<file path="config.mk">
export PLATFORM = asap7
export DESIGN_NAME = cpu_bus_burst_rw
export DESIGN_NICKNAME = d
export VERILOG_FILES = /design/src/rtl/cpu_bus_burst_rw.sv
export SDC_FILE = /design/constraint.sdc
export NUM_CORES = 1
export LEC_CHECK = 0
export ABC_AREA = 0
export BUFFER_PORTS_ARGS = -buffer_cell BUFx3_ASAP7_75t_R
export CAP_MARGIN = 20
export CORE_MARGIN = 1
export CORE_UTILIZATION = 40
export CORNER = BC
export DETAILED_ROUTE_END_ITERATION = 10
export PLACE_DENSITY = 0.76
export RECOVER_POWER = 50
export SYNTH_ARGS = -nofsm -noshare
export SYNTH_HDL_FRONTEND = slang
export SYNTH_SLANG_ARGS = --single-unit
export TNS_END_PERCENT = 1
</file>
<file path="constraint.sdc">
# times in ps, capacitances in fF
create_clock -name clk -period 550 [get_ports clk]
set_input_delay 82.5 -clock clk [delete_from_list [all_inputs] [get_ports clk]]
set_output_delay 82.5 -clock clk [all_outputs]
set_load 2 [all_outputs]
</file>
<file path="src/rtl/cpu_bus_burst_rw.sv">
// Single/burst read-write sequencer between the CPU function sequencer and the motherboard bus.
// Optional feature: define CPU_BUS_RW_TIMEOUT_EN to abort a beat after TIMEOUT_CYCLES without bus_ack.
module cpu_bus_burst_rw #(
  parameter int WORD_WIDTH     = 32,
  parameter int ADDR_WIDTH     = 16,
  parameter int MAX_BURST      = 8,
  parameter int TIMEOUT_CYCLES = 255,
  localparam int LEN_WIDTH     = $clog2(MAX_BURST + 1)
) (
  input  logic                  clk,
  input  logic                  rst_n,
  input  logic                  req_valid,
  output logic                  req_ready,
  input  logic                  req_write,
  input  logic [ADDR_WIDTH-1:0] req_addr,
  input  logic [LEN_WIDTH-1:0]  req_len,
  input  logic [WORD_WIDTH-1:0] wr_data,
  input  logic                  wr_valid,
  output logic                  wr_ready,
  output logic [WORD_WIDTH-1:0] rd_data,
  output logic                  rd_valid,
  output logic                  done,
  output logic                  err,
  output logic [ADDR_WIDTH-1:0] bus_addr,
  output logic [WORD_WIDTH-1:0] bus_wdata,
  output logic                  bus_rd,
  output logic                  bus_wr,
  input  logic                  bus_ack,
  input  logic [WORD_WIDTH-1:0] bus_rdata
);

`ifdef CPU_BUS_RW_TIMEOUT_EN
  localparam bit TIMEOUT_EN = 1'b1;
`else
  localparam bit TIMEOUT_EN = 1'b0;
`endif

  typedef enum logic [1:0] {S_IDLE, S_FETCH, S_STROBE, S_DONE} state_t;

  localparam logic [LEN_WIDTH-1:0] MAX_LEN = LEN_WIDTH'(MAX_BURST);
  localparam int                   TO_W    = $clog2(TIMEOUT_CYCLES + 1);
  localparam logic [TO_W-1:0]      TO_LAST = TO_W'(TIMEOUT_CYCLES - 1);

  state_t                r_state;
  logic [ADDR_WIDTH-1:0] r_addr;
  logic [LEN_WIDTH-1:0]  r_len;
  logic [LEN_WIDTH-1:0]  r_beat;
  logic                  r_write;
  logic                  r_req_ready;
  logic [WORD_WIDTH-1:0] r_rd_data;
  logic                  r_rd_valid;
  logic                  r_done;
  logic                  r_err;
  logic [ADDR_WIDTH-1:0] r_bus_addr;
  logic [WORD_WIDTH-1:0] r_bus_wdata;
  logic                  r_bus_rd;
  logic                  r_bus_wr;
  logic [TO_W-1:0]       r_to_cnt;

  logic                  w_strobe;
  logic                  w_last;
  logic                  w_timeout;
  logic [LEN_WIDTH-1:0]  w_len;
  logic [ADDR_WIDTH-1:0] w_beat_addr;

  assign w_strobe    = r_bus_rd | r_bus_wr;
  assign w_len       = (req_len > MAX_LEN) ? MAX_LEN : req_len;
  assign w_last      = (r_beat == r_len - LEN_WIDTH'(1));
  assign w_beat_addr = r_addr + ADDR_WIDTH'(r_beat);
  // With the feature off this is constant 0, so err and the wait counter fold away.
  assign w_timeout   = TIMEOUT_EN && (r_to_cnt == TO_LAST);

  assign req_ready = r_req_ready;
  // wr_ready is a same-cycle handshake: high exactly in the cycle wr_data is captured.
  assign wr_ready  = (r_state == S_FETCH) && wr_valid;
  assign rd_data   = r_rd_data;
  assign rd_valid  = r_rd_valid;
  assign done      = r_done;
  assign err       = r_err;
  assign bus_addr  = r_bus_addr;
  assign bus_wdata = r_bus_wdata;
  assign bus_rd    = r_bus_rd;
  assign bus_wr    = r_bus_wr;

  // Per-beat ack wait counter; cleared whenever the strobe is low, i.e. between beats.
  always_ff @(posedge clk or negedge rst_n) begin
    if (!rst_n)                    r_to_cnt <= '0;
    else if (w_strobe && !bus_ack) r_to_cnt <= r_to_cnt + TO_W'(1);
    else                           r_to_cnt <= '0;
  end

  // NOTE: all state uses non-blocking assignments under an async reset, so a reset
  // mid-burst drops the strobes immediately without waiting for a clock edge.
  always_ff @(posedge clk or negedge rst_n) begin
    if (!rst_n) begin
      r_state     <= S_IDLE;
      r_addr      <= '0;
      r_len       <= '0;
      r_beat      <= '0;
      r_write     <= 1'b0;
      r_req_ready <= 1'b1;
      r_rd_data   <= '0;
      r_rd_valid  <= 1'b0;
      r_done      <= 1'b0;
      r_err       <= 1'b0;
      r_bus_addr  <= '0;
      r_bus_wdata <= '0;
      r_bus_rd    <= 1'b0;
      r_bus_wr    <= 1'b0;
    end else begin
      r_rd_valid <= 1'b0;
      r_done     <= 1'b0;
      r_err      <= 1'b0;
      case (r_state)
        S_IDLE: begin
          if (req_valid && r_req_ready) begin
            r_req_ready <= 1'b0;
            r_addr      <= req_addr;
            r_len       <= w_len;
            r_write     <= req_write;
            r_beat      <= '0;
            if (w_len == '0) begin
              r_state <= S_DONE;
            end else if (req_write) begin
              r_state <= S_FETCH;
            end else begin
              r_state    <= S_STROBE;
              r_bus_rd   <= 1'b1;
              r_bus_addr <= req_addr;
            end
          end
        end
        S_FETCH: begin
          if (wr_valid) begin
            r_bus_wdata <= wr_data;
            r_bus_wr    <= 1'b1;
            r_bus_addr  <= w_beat_addr;
            r_state     <= S_STROBE;
          end
        end
        S_STROBE: begin
          if (!w_strobe) begin
            // Re-raise after the one-cycle gap that follows every acknowledged beat.
            r_bus_rd   <= !r_write;
            r_bus_wr   <= r_write;
            r_bus_addr <= w_beat_addr;
          end else if (bus_ack) begin
            r_bus_rd <= 1'b0;
            r_bus_wr <= 1'b0;
            r_beat   <= r_beat + LEN_WIDTH'(1);
            if (!r_write) begin
              r_rd_data  <= bus_rdata;
              r_rd_valid <= 1'b1;
            end
            if (w_last) begin
              r_state <= S_DONE;
              r_done  <= 1'b1;
            end else if (r_write) begin
              r_state <= S_FETCH;
            end
          end else if (w_timeout) begin
            r_bus_rd <= 1'b0;
            r_bus_wr <= 1'b0;
            r_state  <= S_DONE;
            r_done   <= 1'b1;
            r_err    <= 1'b1;
          end
        end
        S_DONE: begin
          // Bus paths enter with done already set; a zero-length request spends one
          // extra cycle here before raising it.
          if (r_done) begin
            r_state     <= S_IDLE;
            r_req_ready <= 1'b1;
          end else begin
            r_done <= 1'b1;
          end
        end
        default: r_state <= S_IDLE;
      endcase
    end
  end

endmodule

</file>
# ---- Yosys cells after proc, flatten, opt, wreduce, memory -nomap -nowiden
# Index checks and enable logic that the tools add are counted.
dict set report totals {
  reg_bits 112
  inputBits 90
  output_inout_bits 87
}
dict set report op_classes {
  addsub 3
  magnitude_cmp 1
  eq_ne 14
  muxes 42
  bitwise_logic 2
  n_reduce_logical 18
}
# op count
set ops {}
lappend ops {{16-bit 2-to-1 mux} 5}
lappend ops {{16-bit case mux with 3 select lines} 1}
lappend ops {{2-bit 2-to-1 mux} 9}
lappend ops {{1-bit 2-to-1 mux} 17}
lappend ops {{16-bit by 4-bit adder with 16-bit output} 1}
lappend ops {{4-bit 2-to-1 mux} 4}
lappend ops {{2-bit != test (second input constant)} 8}
lappend ops {{6-bit AND reduction} 2}
lappend ops {{1-bit case mux with 2 select lines} 4}
lappend ops {{2-bit case mux with 4 select lines} 1}
lappend ops {{4-bit case mux with 2 select lines} 1}
lappend ops {{4-bit AND reduction} 2}
lappend ops {{3-bit != test (second input constant)} 2}
lappend ops {{3-bit AND reduction} 2}
lappend ops {{2-bit nonzero test} 3}
lappend ops {{5-bit AND reduction} 1}
lappend ops {{4-bit by 1-bit adder with 4-bit output (second input constant)} 1}
lappend ops {{2-bit equality test (second input constant)} 2}
lappend ops {{4-bit equality test} 1}
lappend ops {{4-bit > comparator (second input constant)} 1}
lappend ops {{4-bit zero test} 1}
lappend ops {{2-bit AND reduction} 2}
lappend ops {{4-bit by 1-bit subtractor with 4-bit output (second input constant)} 1}
lappend ops {{3-bit nonzero test} 1}
lappend ops {{6 further kinds} 7}

# ---- Depth between registers and ports, before layout
# Gate-level depths: netlist of the first run.
dict set report logic_depth {
  word_depth 6
  depth_mapped 9
  depth_no_buf 9
}

# ---- Worst setup path before layout of the first run
# No wires, ideal clock.
dict set report synth_timing {
  path_type {flip-flop to flip-flop}
  start {register r_addr[0]}
  end {register r_bus_addr[15] (netlist: bus_addr[15])}
  setup_time_ps 14.8
  arrival_ps 262.3
  required_ps 535.2
  path_slack_ps 273.0
  path_stages_with_launch 10
  n_path_buf 0
  period_less_slack_ps 277.0
  path_cell_list {DFFASRHQNx1 -> OR2x2 -> INVx1 -> FAx1 -> OA22x2 -> AO221x2 -> OR4x2 -> OR3x1 -> XOR2x2 -> OA211x2}
}
dict set report synth_between {
  elab_chain_cells 3
  elab_cells_between_ends 4
  cone_classes {add/sub (1); mux (3)}
}
# item line
set synth_lines {}
lappend synth_lines {{start, declared} 45} ;# logic [ADDR_WIDTH-1:0] r_addr;
lappend synth_lines {{start signal, assigned} 118} ;# r_addr <= req_addr;
lappend synth_lines {{16-bit by 4-bit adder with 16-bit output *} 69} ;# assign w_beat_addr = r_addr + ADDR_WIDTH'(r_beat);
lappend synth_lines {{16-bit 2-to-1 mux (on tied branches)} {142, 134}}
lappend synth_lines {{16-bit case mux with 3 select lines *} 114} ;# case (r_state)
lappend synth_lines {{end signal, assigned} 129} ;# r_bus_addr <= req_addr;
lappend synth_lines {{end signal, assigned} 137} ;# r_bus_addr <= w_beat_addr;
lappend synth_lines {{end signal, assigned} 146} ;# r_bus_addr <= w_beat_addr;
lappend synth_lines {{end, declared} 54} ;# logic [ADDR_WIDTH-1:0] r_bus_addr;
# Every way passes the cells marked *; elsewhere a longest branch is shown, timed or not. The select of a mux whose other input is x is not followed.
# A chain may end at the register's enable or synchronous reset.

# ---- Worst setup path after layout of the first run
dict set report layout_timing {
  start {register r_state[0]}
  end {register r_bus_addr[6] (netlist: bus_addr[6])}
}
dict set report layout_between {
  elab_chain_cells 3
  elab_cells_between_ends 11
  cone_classes {eq/ne (7); mux (1); reduce/logical (3)}
}
# item line
set layout_lines {}
lappend layout_lines {{start, declared} 44} ;# state_t r_state;
lappend layout_lines {{start signal, assigned} 96} ;# r_state <= S_IDLE;
lappend layout_lines {{start signal, assigned} 123} ;# r_state <= S_DONE;
lappend layout_lines {{start signal, assigned} 125} ;# r_state <= S_FETCH;
lappend layout_lines {{2-bit equality test (tied with other cells)} 114}
lappend layout_lines {{2-bit != test (no source line) / 3-bit nonzero test (equally long branches)} -}
lappend layout_lines {{6-bit AND reduction (no source line)} -}
# Several ways; a longest one is shown, not always the timed one.

==> reports/qor.yml, run 1 <==
core_um2: 200
async_flop_share_pct: 100
max_freq_ghz: 3.08
drt-m2-wl_um: 629
finalCritPeriodShare_pct: 59.0
slowest_stage: "DFFASRHQNx1"
cts_tree: "built"
synthToLayoutAreaGrowth_pct: 27.2
routedWlPerCell_um: 1.74
pwr-share-comb_pct: 8.5
worst_pin_slew_ps: 226
ys_top_cells_by_area: "DFFASRHQNx1, AO21x1, NOR2x1"
routed_wl_mm: 1.67
cts_resized: 0
h-tree-depth: 3
p_per_area_mw_per_mm2: 4200
setup_viol: 0
timing.final.crit_period_ps: 325
grt_pass1_vias: 5284
final_hold_viol_count: 0
dpl.hpwl_mm: 1.28
ys.flop_type: "DFFASRHQNx1"
initialDrtViolationCount: 202
multi_input_area_um2: 32.2
highest_layer: "M5"
slowest_delay_ps: 82
cts_hold_buf: 0
grt_setup_unrepaired: "no"
crit_chain: "INVx1 > AO21x1 > AO21x1 > NAND3x1 > BUFx3 > OR3x1 > OA211x2"
crit_buf_inv: 2
swShare_pct: 28.4
numCtsBuffers: 9
ff2ff_setup_slack_ps: 225
ys_warn_count: 1
drv_cap: 0
critPathMostFrequentCell: "AO21x1"
root_buffer: "BUFx4"
crit_arrival_ps: 362
p_sw_w: 0.000124
synth_area_um2: 81.7
final_nets: 941
grt_max_degree: 66
start_util_pct: 40.8
p_leak_nw: 65.9
path_max_fanout: 21
die_area_um2: 265
syn_avg_cell_area_um2: 0.142
cts_setup_buffers: 0
regArea_um2: 42.5
n_fill_cell: 1063
num_rows: 52
ys_seq_area_share_pct: 52.0
synth_cell_types: 37
synth.most_common_cell: "DFFASRHQNx1"
dr.pass1.iters: 4
cp-end-kind: "flop"
diodes: 0
synth_top_area_share_pct: 52.0
vias_per_cell: 6.13
grt_pass1_wl_mm: 2.64
ys_seq_elements: 112
finalMaxSlewViolations: 0
drive_gt1_share_pct: 31.1
vdd_drop_max_mv: 2.03
cp.required_ps: 587
gp_congestion: 0.575
synth_top_cell_by_area: "DFFASRHQNx1"
numPortBuffers: 175
clock_latency_ps: 50
hold_class: "in2reg"
clockPowerShare_pct: 35.1
clk_pin_slew_ps: 27
crit_type: "reg2reg"
clock_skew_ps: 3.68
synthCells: 577
power.total_w: 0.000437
wl_m4_um: 170
p_seq_share_pct: 56.4
setup-tns-final_ps: 0
die_x_um: 16.3
p_int_w: 0.000313
vias: 5878
boundaryPins: 177
clk_path_buf_depth: 2
drc_errors: 0
crit_family: "simple AND/OR/NAND/NOR gates"
wl_m3_um: 749
ant_nets: 0
critPathLaunchType: "flop"
die_height_um: 16.3
relSlewSlack_pct: 29.5
grt.overflow.total: 0
cts.sinks: 112
track_usage_pct: 7.70
status: "complete, no violations"
synth_top_cells_by_count: "DFFASRHQNx1, INVx1, AO21x1, NOR2x1, BUFx2"
## layout by cell type, fill, tap and decap left out, types with 8 or more instances in the layout
cell,instances
AND2x2,12
AND3x1,14
AO21x1,97
BUFx2,45
BUFx3,137
BUFx4,9
DFFASRHQNx1,112
INVx1,105
NAND2x1,17
NOR2x1,85
OA211x2,10
OA21x2,10
OAI21x1,8
OR3x1,16
TIEHIx1,112
XNOR2x2,12
## area by class of cell
cell class	count	share of cell area, %
Sequential cell	112	40.9
Multi-Input combinational cell	328	31.0
Timing Repair Buffer	181	14.6
Tie cell	113	4.76
Inverter	105	4.42
Tap cell	104	2.92
Clock buffer	10	0.954
Clock inverter	6	0.505
## stage by stage
stage | utilization [%] | setup WS (ps) | instance area (um2) | std cells | hold slack [ps]
4_1_cts | 52.4 | 227 | 105 | 959 | 34.2
6_report | 51.9 | 225 | 104 | 959 | 39.1
3_5_place_dp | 51.6 | 230 | 103 | 943 | 39.0
3_3_place_gp | 51.4 | 236 | 103 | 942 | 38.7
5_1_grt | 51.9 | 213 | 104 | 959 | 34.3
2_1_floorplan | - | 273 | 86.6 | 688 | 37.2
## cell families after synthesis
kind of cell,synth area share (%)
simple gates,17.8
compound gates,17.5
buf+inv,8.58
flops,52.0
xor+xnor,3.34
fa+ha+maj,0.732
other cells,0.107
## worst reg2reg max path: cells and delay by family (launching register included)
kind            cells  stage delay (ps)
simple gates        2               88
flops               1               82
buf+inv             2               74
compound gates      3               68
## power groups by stage
stage	sequential, W	combinational, W	clock (W)
floorplan	0.000254	0.00000984	0
global placement	0.000254	0.0000369	0
detailed placement	0.000254	0.0000380	0
CTS	0.000246	0.0000381	0.000158
global route	0.000246	0.0000394	0.000167
finish	0.000246	0.0000372	0.000153
## registers in the layout, indices dropped and copies added (netlist names), 2 cells and up
| signal | cells |
|---|---|
| r_len | 4 |
| bus_addr | 16 |
| rd_data | 32 |
| bus_wdata | 32 |
| r_addr | 16 |
| r_state | 2 |
| r_beat | 4 |
## layer usage
layer / global-route usage [%] / up-vias
M7: 0 / -
M6: 0 / 0
M5: 3.78 / 0
M4: 2.38 / 123
M3: 14.2 / 372
M2: 17.7 / 3128
M1: - / 2255
## path summary, 6_finish.rpt
check / start / to / cells past startpoint
max: r_state[0]$_DFFE_PN0P_ / bus_addr[6]$_DFFE_PN0P_ / 7
min: wr_data[12] / bus_wdata[12]$_DFFE_PN0P_ / 2
min reg2reg: bus_addr[7]$_DFFE_PN0P_ / bus_addr[7]$_DFFE_PN0P_ / 1
min in group asynchronous: rst_n / bus_addr[5]$_DFFE_PN0P_ / 1
max in group asynchronous: rst_n / req_ready$_DFFE_PN1P_ / 2
max reg2reg: r_state[0]$_DFFE_PN0P_ / bus_addr[6]$_DFFE_PN0P_ / 7
Power figures use the tool's default switching activity.
==> run 2, diff against run 1 <==
--- a/config.mk
+++ b/config.mk
@@ -12,7 +12,7 @@
 export CORE_UTILIZATION = 40
 export CORNER = BC
 export DETAILED_ROUTE_END_ITERATION = 10
-export PLACE_DENSITY = 0.76
+export PLACE_DENSITY = 0.78
 export RECOVER_POWER = 50
 export SYNTH_ARGS = -nofsm -noshare
 export SYNTH_HDL_FRONTEND = slang
==> constraint.sdc (replaced) <==
# times in ps, capacitances in fF
create_clock -name clk -period 290 [get_ports clk]
set_input_delay 43.5 -clock clk [delete_from_list [all_inputs] [get_ports clk]]
set_output_delay 43.5 -clock clk [all_outputs]
set_load 2 [all_outputs]
==> run 2 against run 1 <==
  * Final area rose by 7.2%
  * Flip-flop and latch count did not move
  * Register-to-register slack got worse by 220 ps
  * Die area did not move
  * Via count rose by 6.6%
  * Critical path depth rose by 2
  * Cell count rose by 9.0%
  * Worst hold slack got worse by 36 ps
  * Non-clock buffer count rose by 86
  * Core utilization rose by 3.8 points
  * Largest power group unchanged
  * Highest routed layer unchanged
==> reports/qor.yml, run 2 (synthesis results as in run 1) <==
status: "complete, no violations"
clk_path_buf_depth: 2
synthToLayoutAreaGrowth_pct: 36.4
grt_pass1_wl_mm: 2.75
final_hold_viol_count: 0
p_seq_share_pct: 52.3
r2r_end: "bus_addr[15]$_DFFE_PN0P_"
critPathLaunchType: "flop"
routedWlPerCell_um: 1.71
cts_tree: "built"
cp-startpoint: "r_addr[0]$_DFFE_PN0P_"
gp_congestion: 0.531
dpl-instance-area_um2: 105
ff2ff_setup_slack_ps: 7
crit_chain: "OR2x2 > INVx1 > FAx1 > OA22x2 > AO221x2 > OR4x2 > OR3x1 > XOR2x2 > OA211x2"
dpl.hpwl_mm: 1.29
final_nets: 1027
ant_nets: 0
grt_pass1_vias: 5771
clock_latency_ps: 52
p_leak_nw: 71.8
setup-tns-final_ps: 0
routed_wl_mm: 1.79
num_rows: 52
numCtsBuffers: 9
mostFrequentLayoutCell: "BUFx3"
p_per_area_mw_per_mm2: 8010
cp-end-kind: "flop"
h-tree-depth: 3
crit_cells: 9
timing.final.crit_period_ps: 283
finalCritPeriodShare_pct: 97.5
hold_class: "in2reg"
core_um2: 200
cp.required_ps: 328
pwr-share-comb_pct: 10.5
numPortBuffers: 175
worst_pin_slew_ps: 204
crit_arrival_ps: 320
diodes: 0
track_usage_pct: 7.94
drv_cap: 0
grt.overflow.total: 0
crit_buf_inv: 1
crit_type: "reg2reg"
setup_viol: 0
crit_family: "simple AND/OR/NAND/NOR gates"
dr.pass1.iters: 4
drive_gt1_share_pct: 37.3
grt_max_degree: 56
die_x_um: 16.3
finalMaxSlewViolations: 0
path_max_fanout: 5
stdcell_area_um2: 111
reg2reg_depth: 9
timing.rr.start: "r_addr[0]$_DFFE_PN0P_"
final_cell_mix: "BUFx3, BUFx2, DFFASRHQNx1, TIEHIx1, INVx1"
slowest_delay_ps: 50
p_sw_w: 0.000257
vdd_drop_max_mv: 2.61
hold_depth: 2
clk_pin_slew_ps: 23
p_int_w: 0.000635
clock_skew_ps: 4.69
relSlewSlack_pct: 36.2
grt_setup_unrepaired: "no"
cts.sinks: 112
cts_resized: 0
swShare_pct: 28.8
start_util_pct: 40.8
die_height_um: 16.3
max_freq_ghz: 3.54
vias_per_cell: 6.00
min_from: "req_addr[15]"
clockPowerShare_pct: 37.2
slowest_stage: "DFFASRHQNx1"
endpoint: "bus_addr[15]$_DFFE_PN0P_"
n_fill_cell: 996
root_buffer: "BUFx4"
drc_errors: 0
vias: 6267
die_area_um2: 265
initialDrtViolationCount: 171
boundaryPins: 177
## run 2: cell count changes in the layout (fill, tap and decap cells not counted), sizes merged
cell,previous run,this run
BUF,191,278
INV,111,108
CKINVDC,0,2
## run 2: how the worst min path moves through the flow
stage	slack, ps	end
global route	-0.02	bus_wdata[7]$_DFFE_PN0P_
global placement	39	bus_addr[13]$_DFFE_PN0P_
finish	3	r_addr[15]$_DFFE_PN0P_
detailed placement	39	bus_addr[5]$_DFFE_PN0P_
floorplan	18	req_ready$_DFFE_PN1P_
CTS	0.02	bus_wdata[6]$_DFFE_PN0P_
## run 2: layout make-up
type                    instances  area, um2  share of cell area (%)
inverters                     105       4.59                    4.12
tie cells                     113       4.94                    4.44
multi-input cells             328       32.2                    28.9
well taps                     104       3.03                    2.72
clock buffers                  11       1.22                    1.10
repair buffers                267       22.0                    19.8
flip-flops and latches        112       42.5                    38.1
clock inverters                 5      0.977                   0.877
## run 2: timing repair
item	4_1_cts	5_1_grt
hold buffers	38	33
setup endpoints to repair	0	1
endpoints found under the hold margin	38	33
setup buffers	0	3
## run 2: per-stage QoR
stage	power [W]	hold WS, ps	utilization, %	instances	setup WS, ps
3_5_place_dp	0.000553	38.9	52.2	955	12.0
5_1_grt	0.000916	-0.0198	55.7	1045	0.521
4_1_cts	0.000885	0.0204	54.7	1009	7.67
3_3_place_gp	0.000553	38.5	52.2	955	15.1
2_1_floorplan	0.000500	17.7	-	688	13.0
6_report	0.000892	3.09	55.7	1045	7.29
## run 2: worst register-to-register path, stage delays in order (launching register included)
cell and delay (ps):
DFFASRHQNx1 50, OR2x2 23, INVx1 13, FAx1 26, OA22x2 25, AO221x2 26
OR4x2 38, OR3x1 27, XOR2x2 26, OA211x2 18
## run 2: power by group through the flow
stage	logic (W)	registers (W)	clock network (W)
2_1_floorplan	0.0000186	0.000482	0
3_3_place_gp	0.0000714	0.000482	0
3_5_place_dp	0.0000715	0.000482	0
4_1_cts	0.0000835	0.000466	0.000336
5_1_grt	0.0000984	0.000467	0.000351
6_report	0.0000935	0.000467	0.000332
## run 2: layer usage
metal / GRT usage (%) / routed length, um
M5: 4.28 / 136
M2: 17.5 / 643
M7: 0 / 0
M4: 2.25 / 158
M3: 15.2 / 849
M6: 0 / 0
